## src/rtl/fp_mul_pkg.sv

```systemverilog
// Shared widths, biases and defaults for the bfloat16 x bfloat16 -> single
// precision multiplier and its request arbiter.
package fp_mul_pkg;

    localparam int BF16_W     = 16;
    localparam int BF16_EXP_W = 8;
    localparam int BF16_MAN_W = 7;
    localparam int BF16_BIAS  = 127;

    localparam int SP_W       = 32;
    localparam int SP_EXP_W   = 8;
    localparam int SP_MAN_W   = 23;
    localparam int SP_BIAS    = 127;

    localparam int DEF_NUM_REQ = 4;
    localparam int DEF_LATENCY = 2;

endpackage

```

## src/rtl/fp_multiplier.sv

```systemverilog
// Combinational bfloat16 x bfloat16 multiply producing an IEEE single result.
// Truncating mantissa, no special-value handling, exponent wraps modulo 2^8.
module fp_multiplier
    import fp_mul_pkg::*;
#(
    parameter int IN_WIDTH  = BF16_W,
    parameter int OUT_WIDTH = SP_W
) (
    input  logic [IN_WIDTH-1:0]  a,
    input  logic [IN_WIDTH-1:0]  b,
    output logic [OUT_WIDTH-1:0] y
);

    localparam int EW = BF16_EXP_W;
    localparam int MI = IN_WIDTH - 1 - EW;
    localparam int MO = OUT_WIDTH - 1 - SP_EXP_W;
    localparam int PW = 2 * (MI + 1);
    localparam int FW = PW - 1;
    localparam logic [EW-1:0] EXP_ADJ = EW'(2 * BF16_BIAS - SP_BIAS);

    logic [MI:0]   sig_a;
    logic [MI:0]   sig_b;
    logic [PW-1:0] prod;
    logic          norm;
    logic [FW-1:0] frac;
    logic [EW-1:0] exp_y;
    logic [MO-1:0] man_y;

    assign sig_a = {1'b1, a[MI-1:0]};
    assign sig_b = {1'b1, b[MI-1:0]};
    assign prod  = PW'(sig_a) * PW'(sig_b);

    // Product of two [1,2) significands lies in [1,4); top bit selects the shift.
    assign norm  = prod[PW-1];
    assign frac  = norm ? prod[PW-2:0] : {prod[PW-3:0], 1'b0};
    assign exp_y = a[IN_WIDTH-2 -: EW] + b[IN_WIDTH-2 -: EW]
                 - EXP_ADJ + EW'(norm);

    generate
        if (MO > FW) begin : g_pad
            assign man_y = {frac, {(MO - FW){1'b0}}};
        end else if (MO == FW) begin : g_eq
            assign man_y = frac;
        end else begin : g_trunc
            assign man_y = frac[FW-1 -: MO];
        end
    endgenerate

    assign y = {a[IN_WIDTH-1] ^ b[IN_WIDTH-1], exp_y, man_y};

endmodule

```

## src/rtl/fp_mul_arbiter.sv

```systemverilog
// Round-robin arbiter feeding one shared fp_multiplier through a
// LATENCY-deep stallable pipeline with in-order tagged responses.
module fp_mul_arbiter
    import fp_mul_pkg::*;
#(
    parameter int NUM_REQ   = DEF_NUM_REQ,
    parameter int LATENCY   = DEF_LATENCY,
    parameter int IN_WIDTH  = BF16_W,
    parameter int OUT_WIDTH = SP_W,
    parameter int ID_WIDTH  = $clog2(NUM_REQ)
) (
    input  logic                         clk,
    input  logic                         rst_n,
    input  logic [NUM_REQ-1:0]           req_valid,
    output logic [NUM_REQ-1:0]           req_ready,
    input  logic [NUM_REQ*IN_WIDTH-1:0]  req_a,
    input  logic [NUM_REQ*IN_WIDTH-1:0]  req_b,
    output logic                         rsp_valid,
    input  logic                         rsp_ready,
    output logic [ID_WIDTH-1:0]          rsp_id,
    output logic [OUT_WIDTH-1:0]         rsp_y,
    output logic                         busy,
    output logic [15:0]                  issue_count
);

    logic                 stall;
    logic                 found;
    logic                 accept;
    logic [ID_WIDTH-1:0]  ptr;
    logic [ID_WIDTH-1:0]  gidx;
    logic [ID_WIDTH:0]    slot;
    logic [NUM_REQ-1:0]   grant;
    logic [LATENCY-1:0]   v_q;
    logic [ID_WIDTH-1:0]  id_q [LATENCY];
    logic [IN_WIDTH-1:0]  a_q;
    logic [IN_WIDTH-1:0]  b_q;
    logic [OUT_WIDTH-1:0] mul_y;
    logic [OUT_WIDTH-1:0] y_last;

    assign rsp_valid = v_q[LATENCY-1];
    assign stall     = rsp_valid & ~rsp_ready;
    assign busy      = |v_q;

    always_comb begin
        found = 1'b0;
        gidx  = '0;
        grant = '0;
        slot  = '0;
        for (int k = 0; k < NUM_REQ; k++) begin
            slot = {1'b0, ptr} + (ID_WIDTH + 1)'(k);
            if (slot >= (ID_WIDTH + 1)'(NUM_REQ)) begin
                slot = slot - (ID_WIDTH + 1)'(NUM_REQ);
            end
            if (!found && req_valid[slot[ID_WIDTH-1:0]]) begin
                found = 1'b1;
                gidx  = slot[ID_WIDTH-1:0];
            end
        end
        if (found) begin
            grant[gidx] = 1'b1;
        end
    end

    assign req_ready = grant & {NUM_REQ{rst_n & ~stall}};
    assign accept    = found & rst_n & ~stall;

    always_ff @(posedge clk or negedge rst_n) begin
        if (!rst_n) begin
            ptr         <= '0;
            issue_count <= '0;
            v_q         <= '0;
            a_q         <= '0;
            b_q         <= '0;
            for (int i = 0; i < LATENCY; i++) begin
                id_q[i] <= '0;
            end
        end else begin
            if (accept) begin
                ptr <= (gidx == ID_WIDTH'(NUM_REQ - 1)) ? '0
                                                        : gidx + ID_WIDTH'(1);
                issue_count <= issue_count + 16'd1;
            end
            if (!stall) begin
                v_q[0] <= accept;
                for (int i = 1; i < LATENCY; i++) begin
                    v_q[i]  <= v_q[i-1];
                    id_q[i] <= id_q[i-1];
                end
                if (accept) begin
                    a_q     <= req_a[int'(gidx) * IN_WIDTH +: IN_WIDTH];
                    b_q     <= req_b[int'(gidx) * IN_WIDTH +: IN_WIDTH];
                    id_q[0] <= gidx;
                end
            end
        end
    end

    fp_multiplier #(
        .IN_WIDTH  (IN_WIDTH),
        .OUT_WIDTH (OUT_WIDTH)
    ) u_mul (
        .a (a_q),
        .b (b_q),
        .y (mul_y)
    );

    generate
        if (LATENCY == 1) begin : g_direct
            assign y_last = mul_y;
        end else begin : g_pipe
            logic [OUT_WIDTH-1:0] y_q [LATENCY-1];
            always_ff @(posedge clk or negedge rst_n) begin
                if (!rst_n) begin
                    for (int i = 0; i < LATENCY - 1; i++) begin
                        y_q[i] <= '0;
                    end
                end else if (!stall) begin
                    y_q[0] <= mul_y;
                    for (int i = 1; i < LATENCY - 1; i++) begin
                        y_q[i] <= y_q[i-1];
                    end
                end
            end
            assign y_last = y_q[LATENCY-2];
        end
    endgenerate

    // Multiplying zeroed stage registers is not zero, so mask idle output.
    assign rsp_y  = rsp_valid ? y_last : '0;
    assign rsp_id = id_q[LATENCY-1];

endmodule

```

## config.mk

```make
export PLATFORM = asap7
export DESIGN_NAME = fp_mul_arbiter
export DESIGN_NICKNAME = d
export VERILOG_FILES = /design/src/rtl/fp_mul_pkg.sv /design/src/rtl/fp_multiplier.sv /design/src/rtl/fp_mul_arbiter.sv
export SDC_FILE = /design/constraint.sdc
export NUM_CORES = 1
export LEC_CHECK = 0
export ABC_AREA = 1
export BUFFER_PORTS_ARGS = -buffer_cell BUFx4_ASAP7_75t_R
export CORE_MARGIN = 1.2
export CORE_UTILIZATION = 56
export CORNER = WC
export CTS_CLUSTER_DIAMETER = 10
export DETAILED_ROUTE_END_ITERATION = 8
export PLACE_DENSITY = 0.83
export SYNTH_ARGS = -nofsm -noshare
export SYNTH_HDL_FRONTEND = slang
export SYNTH_SLANG_ARGS = --single-unit
```

## constraint.sdc

```tcl
# times in ps, capacitances in fF
create_clock -name clk -period 3600 [get_ports clk]
set_input_delay 180 -clock clk [delete_from_list [all_inputs] [get_ports clk]]
set_output_delay 180 -clock clk [all_outputs]
set_load 5 [all_outputs]
```

# --- Word-level counts from Yosys, hierarchy flattened ---
# Index checks and enable logic that the tools add are counted.
totals:
  reg_bits: 80
  inputBits: 135
  out_inout_bits: 56
classes:
  add_sub_neg: 12
  mul: 1
  n_lt_le_gt_ge: 10
  eq_ne: 1
  n_shift: 2
  n_mux: 26
  bitwise_logic: 8
  n_reduce_logical: 9
ops:
  columns: ["operator", "count"]
  rows:
  - ["indexed part select 64 x 7 -> 16 bit", 2]
  - ["2-to-1 mux 32 bit", 1]
  - ["2-to-1 mux 2 bit", 9]
  - ["adder 16 x 1 -> 16 bit (second input constant)", 1]
  - ["multiplier 8 x 8 -> 16 bit", 1]
  - ["< comparator 2 x 3 -> 1 bit (second input constant)", 5]
  - ["2-to-1 mux 15 bit", 1]
  - ["greater-or-equal comparator 3 bit (second input constant)", 3]
  - ["2-to-1 mux 1 bit", 9]
  - ["adder 8 x 1 -> 8 bit", 1]
  - ["adder 8 bit", 1]
  - ["binary-select mux 1 bit (select 2 bit)", 4]
  - ["subtractor 2 x 1 -> 2 bit (second input constant)", 4]
  - ["subtractor 8 x 7 -> 8 bit (second input constant)", 1]
  - ["adder 2 x 2 -> 3 bit (second input constant)", 2]
  - ["AND 1 bit", 4]
  - ["AND 4 bit", 1]
  - ["logical AND 1 bit", 4]
  - ["2-to-1 mux 4 bit", 1]
  - ["adder 2 x 1 -> 3 bit (second input constant)", 1]
  - ["greater-or-equal comparator 2 x 3 -> 1 bit (second input constant)", 1]
  - ["logical NOT 1 bit", 3]
  - ["adder 2 x 1 -> 2 bit (second input constant)", 1]
  - ["demux 1 bit (select 2 bit)", 1]
  - ["other kinds (6)", 7]

# --- Depth between registers and ports, before layout ---
# Gate-level depths: netlist of the first run.
logic_depth:
  word_depth: 20
  depth_mapped: 28
  depth_no_buf: 27

# --- Hierarchy ---
# Synthesis of the first run repeated with hierarchy kept, for this count alone.
unflattened:
  cells_unflattened: 1176
  area_unflattened_um2: 140.610
modules_own_cells:
  columns: ["mod", "instances", "cells_per_inst", "area_per_inst_um2", "seq_area_each_um2"]
  rows:
  - ["fp_mul_arbiter", 1, 744, 96.155, 33.359]
  - ["fp_multiplier", 1, 432, 44.454, 0.000]

# --- Worst setup path before layout of the first run ---
# OpenSTA, ideal clock, no wires.
synth_path:
  path_type: "flip-flop to flip-flop"
  startpoint: "reg a_q[3]"
  endpoint: "reg g_pipe.y_q[29] (netlist bit)"
  setup_ps: 39.2
  arrival_time_ps: 1298.8
  path_slack_ps: 2262.0
  path_stages_with_launch: 28
  synth_period_minus_slack_ps: 1338.0
  cell_sequence: "DFFASRHQNx1 > BUFx2 > INVx1 > NAND2x1 > FAx1 > INVx1 > FAx1 > FAx1 > INVx1 > FAx1 > INVx1 > NAND2x1 > MAJx2 > OAI21x1 > OR2x2 > AOI21x1 > OAI21x1 > AOI21x1 > BUFx2 > NAND2x1 > FAx1 > OR3x1 > OA211x2 > NOR2x1 > OR3x1 > OA21x2 > AO21x1 > OAI22x1"
synth_via:
  elab_chain_len: 2
synth_lines:
  columns: ["element", "line", "rtl"]
  rows:
  - ["start: declaration", "fp_mul_arbiter.sv:35", "logic [IN_WIDTH-1:0] a_q;"]
  - ["start signal: assignment", "fp_mul_arbiter.sv:90", "a_q <= req_a[int'(gidx) * IN_WIDTH +: IN_WIDTH];"]
  - ["multiplier 8 x 8 -> 16 bit", "fp_multiplier.sv:31", "assign prod = PW'(sig_a) * PW'(sig_b);"]
  - ["adder 8 x 1 -> 8 bit", "fp_multiplier.sv:37", "- EXP_ADJ + EW'(norm);"]
  - ["end signal: indexed assignment", "fp_mul_arbiter.sv:120", "y_q[i] <= y_q[i-1];"]
  - ["end: declaration", "fp_mul_arbiter.sv:111", "logic [OUT_WIDTH-1:0] y_q [LATENCY-1];"]
# Every way passes these cells.
# A chain may end at the register's enable or synchronous reset.

# --- Worst setup path after layout of the first run ---
layout_path:
  startpoint: "reg b_q[2]"
  endpoint: "reg g_pipe.y_q[29] (netlist bit)"
layout_via:
  elab_chain_len: 2
layout_lines:
  columns: ["element", "line", "rtl"]
  rows:
  - ["start: declaration", "fp_mul_arbiter.sv:36", "logic [IN_WIDTH-1:0] b_q;"]
  - ["start signal: assignment", "fp_mul_arbiter.sv:91", "b_q <= req_b[int'(gidx) * IN_WIDTH +: IN_WIDTH];"]
  - ["multiplier 8 x 8 -> 16 bit", "fp_multiplier.sv:31", null]
  - ["adder 8 x 1 -> 8 bit", "fp_multiplier.sv:37", null]
# Every way passes these cells.

==> flow_metrics.tcl, run 1 <==
set metrics [dict create \
    status "completed" \
    rows 51 \
    cts_tree "built" \
    n_antenna_cell 0 \
    dp_hpwl_mm 1.905 \
    layout-drive-gt1-share 0.2943 \
    required_ps 3662 \
    cts-resized-gates 0 \
    synth-warning-count 1 \
    critPathSlowestCell "DFFASRHQNx1" \
    setup_viol_count_final 0 \
    io_buffers 182 \
    hold_viol 0 \
    grt-ovfl-total 0 \
    tns_ps 0 \
    critPathLaunchType "flip-flop" \
    ys_seq_area_frac 0.2746 \
    synthFlopType "DFFASRHQNx1" \
    max_freq_ghz 0.6794 \
    layout_common_cells "BUFx4, AO21x1, INVx1, NOR2x1" \
    place_inst 1197 \
    insertion_delay_ps 97 \
    cp-end-kind "flip-flop" \
    die_h_um 16.44 \
    numCtsBuffers 9 \
    finalClockSkew_ps 8.989 \
    vias_per_cell 6.649 \
    crit_top_cell "FAx1" \
    synthCells 893 \
    root_buffer "BUFx4" \
    first_pass_iters 4 \
    cp_max_fo 19 \
    drt-initial-drc-count 275 \
    wl_mm 2.238 \
    die_w_um 16.44 \
    nets 1276 \
    crit_arrival_ps 1534 \
    max_cap_viol_count 0 \
    grt_max_degree 69 \
    core_um2 192.6 \
    htree_levels 3 \
    final_antenna_net_count 0 \
    wl_m2_um 786 \
    wl_per_cell_um 1.845 \
    ios 191 \
    grt_pass1_wl_mm 3.649 \
    place_congestion 0.6310 \
    routed-via-count 8065 \
    slew_viol_final 0 \
    tightest_slew_ps 239.3 \
    final_common_cell "BUFx4" \
    post-cts-setup-buffers 0 \
    ys_types 36 \
    cts_hold_buf 0 \
    start_util 0.5734 \
    area_growth_pct 20.61 \
    clockBufferDepth 2 \
    critPathKind "flip-flop to flip-flop" \
    synth-seq-cells 80 \
    dr_wl_m4_um 352 \
    post-route-min-period_ps 1472 \
    timing.final.crit_share 0.4089 \
    reg2reg_slack_ps 2128 \
    track_usage 0.1023 \
    dieArea_um2 270.3 \
    grt_pass1_vias 7719 \
    cts.clk_slew.worst_paths_ps 44 \
    synth_area_per_cell_um2 0.1237 \
    post-route-drc-count 0 \
    wl_m3_mm 1.001 \
    hp-class "flip-flop to flip-flop" \
    async_flop_share 1.000 \
    path_delay_family "adder cells" \
    numClockSinks 80 \
    topRoutingLayerUsed "M5" \
    slew_headroom 0.2523 \
    rsz0062_at_grt "no" \
    slowest_delay_ps 151 \
    syn_area_um2 110.4 \
    crit_buf_inv 2 \
    layout.cells.non_filler 1213 \
]
-- Yosys cell counts, types with 8 or more instances --
| cell | n | area share |
|---|---|---|
| AO32x1 | 11 | 0.012 |
| INVx1 | 110 | 0.044 |
| NAND2x1 | 79 | 0.063 |
| AND3x1 | 8 | 0.0063 |
| OAI22x1 | 35 | 0.046 |
| AO21x1 | 134 | 0.11 |
| OAI21x1 | 27 | 0.029 |
| AND2x2 | 31 | 0.025 |
| BUFx2 | 71 | 0.047 |
| FAx1 | 35 | 0.065 |
| DFFASRHQNx1 | 80 | 0.27 |
| NOR2x1 | 103 | 0.082 |
| AOI21x1 | 52 | 0.055 |
| XOR2x2 | 60 | 0.087 |
-- layout make-up --
type	instances	area [um2]
clock buffer	9	0.9185
clock inverter	7	1.371
fill	1038	59.40
inverter	115	5.132
multi-input combinational	622	69.39
sequential	80	30.33
tap	102	2.974
tie	88	3.849
timing repair buffer	190	19.23
-- per-layer routing --
layer | track usage | vias to the layer above
M7 | 0 | -
M6 | 0 | 0
M5 | 0.02758 | 0
M4 | 0.05568 | 97
M3 | 0.1886 | 524
M2 | 0.2334 | 4306
M1 | - | 3138
-- metrics by stage --
stage	setup slack, ps	instance area (um2)	utilization	hold WS (ps)
floorplan	2262	114.2	-	80.56
global placement	2170	130.9	0.6797	83.94
detailed placement	2134	130.9	0.6797	84.34
CTS	2130	133.2	0.6916	83.44
global route	2049	133.2	0.6916	86.10
finish	2128	133.2	0.6916	83.62
-- worst paths after layout --
check	endpoint	from	depth (start not counted)
max	g_pipe.y_q[29]	b_q[2]	25
min in group asynchronous	issue_count[9]	rst_n	1
min reg2reg	g_pipe.y_q[24]	g_pipe.y_q[24]	1
max in group asynchronous	a_q[5]	rst_n	2
max reg2reg	g_pipe.y_q[29]	b_q[2]	25
min	g_pipe.y_q[24]	g_pipe.y_q[24]	1
-- registers in the layout (all words and copies together), names as in the netlist --
signal / cells
g_pipe.y_q: 24
v_q: 2
id_q: 2
issue_count: 16
b_q: 16
a_q: 16
ptr: 2
rsp_id: 2
-- cell families after synthesis --
logic type | after synthesis | synth area share
AOI/OAI and AO/OA | 276 | 0.2662
xor gates and xnor gates | 67 | 0.09744
adders and majority gates | 38 | 0.06826
buffers and inverters | 189 | 0.09638
DFF | 80 | 0.2746
other | 2 | 0.0007922
and+or+nand+nor | 241 | 0.1963
Power of run 1 is left out: the tool's default activity adds up to more than one toggle a clock period on the data nets, which glitch-free logic cannot reach.
==> run 2, diff against run 1 <==
- clock period: 3600 -> 1360 ps (I/O delays scaled with it)
==> run 2 against run 1 <==
Compared with the run above:
- count of clock-buffer cells in the layout stayed put
- die area stayed put
- global-route usage is 0.055 points higher
- first-iteration DRC count is 40% lower
- critical path type unchanged
- critical endpoint unchanged
==> flow_metrics.tcl, run 2 (synthesis gave the netlist of run 1 again) <==
set metrics [dict create \
    max_freq_ghz 0.7738 \
    fin_util 0.6998 \
    critPathLaunchType "flip-flop" \
    grt_pass1_vias 7673 \
    io_buffers 182 \
    critPathKind "flip-flop to flip-flop" \
    first_pass_iters 4 \
    rows 51 \
    clockBufferDepth 2 \
    top_register "g_pipe.y_q" \
    dp_hpwl_mm 1.912 \
    routed-via-count 8181 \
    vias_per_cell 6.624 \
    drt-initial-drc-count 166 \
    status "completed" \
    ff_latch_area_um2 30.33 \
    nFillCells 1037 \
    reg2reg_slack_ps 68 \
    post-route-drc-count 0 \
    hp-class "input pin to async pin" \
    ios 191 \
    insertion_delay_ps 98 \
    layout_common_cells "BUFx4, AO21x1, INVx1, NOR2x1" \
    slew_viol_final 0 \
    core_um2 192.6 \
    final_antenna_net_count 0 \
    rsz0062_at_grt "no" \
    required_ps 1421 \
    numClockSinks 80 \
    cts_tree "built" \
    grt_pass1_wl_mm 3.661 \
    numCtsBuffers 9 \
    wl_mm 2.249 \
    dr_wl_m4_um 346 \
    finalClockSkew_ps 8.074 \
    timing.final.crit_share 0.9503 \
    timing.rr.end "g_pipe.y_q[29]" \
    track_usage 0.1029 \
    max_cap_viol_count 0 \
    slew_headroom 0.1838 \
    finalWorstSetupSlack_ps 67.63 \
    final_common_cell "BUFx4" \
    hold_viol 0 \
    n_antenna_cell 0 \
    nets 1298 \
    layout-drive-gt1-share 0.3080 \
    r2r_cells 26 \
    die_w_um 16.44 \
    post-place-ws_ps 11.61 \
    area_growth_pct 22.05 \
    place_congestion 0.6091 \
    start_util 0.5734 \
    largest_reg_flops 24 \
    grt_max_degree 72 \
    root_buffer "BUFx4" \
    wl_m2_um 792 \
    post-route-min-period_ps 1292 \
    dieArea_um2 270.3 \
    reg2reg_from "a_q[3]" \
    tns_ps 0 \
    die_h_um 16.44 \
    setup_viol_count_final 0 \
    cp-end-kind "flip-flop" \
    crit_arrival_ps 1354 \
    tightest_slew_ps 261.2 \
    cts.clk_slew.worst_paths_ps 46 \
    htree_levels 3 \
    wl_m3_mm 1.011 \
    wl_per_cell_um 1.821 \
    grt-ovfl-total 0 \
    cp_max_fo 5 \
    multi_input_area_um2 69.39 \
]
run 2: area by class of cell:
type / count / share of cell area
multi-input cells: 622 / 0.5148
clock inverters: 7 / 0.01006
clock buffers: 9 / 0.006815
inverters: 115 / 0.03808
tie cells: 88 / 0.02856
repair buffers: 212 / 0.1546
well taps: 102 / 0.02207
flip-flops and latches: 80 / 0.2250
run 2: per-stage QoR:
stage | instance area, um2 | std cells | hold WS [ps]
2_1_floorplan | 114.2 | 979 | 39.75
3_3_place_gp | 131.8 | 1209 | 84.26
3_5_place_dp | 131.8 | 1209 | 84.92
4_1_cts | 134.1 | 1226 | 3.690
5_1_grt | 134.8 | 1235 | 1.097
6_report | 134.8 | 1235 | 7.748
run 2: repair_timing:
| action | CTS | global route |
|---|---|---|
| setup buffers | 0 | 8 |
| hold endpoints to repair | 30 | 1 |
| gates resized for setup | 0 | 0 |
| endpoints found under the setup margin | 0 | 1 |
| hold buffers | 1 | 1 |
run 2: worst max-delay path by stage:
stage	from	endpoint	slack, ps	cells past startpoint
floorplan	a_q[3]	g_pipe.y_q[29]	22	27
global placement	b_q[4]	g_pipe.y_q[29]	44	24
detailed placement	b_q[4]	g_pipe.y_q[29]	12	24
CTS	b_q[4]	g_pipe.y_q[29]	6	24
global route	b_q[6]	g_pipe.y_q[29]	5	24
finish	a_q[3]	g_pipe.y_q[29]	68	26
run 2: worst max-delay path, cell delays in order, from the launching register on:
cell and delay (ps):
DFFASRHQNx1 100, INVx1 56, NAND2x1 35, FAx1 91, INVx1 30, FAx1 105, FAx1 98, INVx1 29
FAx1 101, INVx1 48, NAND2x1 28, MAJx2 40, OAI21x1 16, OR2x2 41, AOI21x1 26, OAI21x1 24
AOI21x1 37, XOR2x2 50, NOR2x2 23, FAx1 48, OR3x1 36, OA211x2 42, NOR2x1 22, OR3x1 45
OA21x2 30, AO21x1 35, OAI22x1 21
run 2: metal layers:
layer  vias up  GRT usage  share of wire
M2        4359     0.2355           0.35
M3         531     0.1901           0.45
M1        3183          -              -
M7           -          0              0
M5           4    0.02804          0.044
M6           0          0              0
M4         104    0.05392           0.15
Power of run 2 is left out for the same reason.
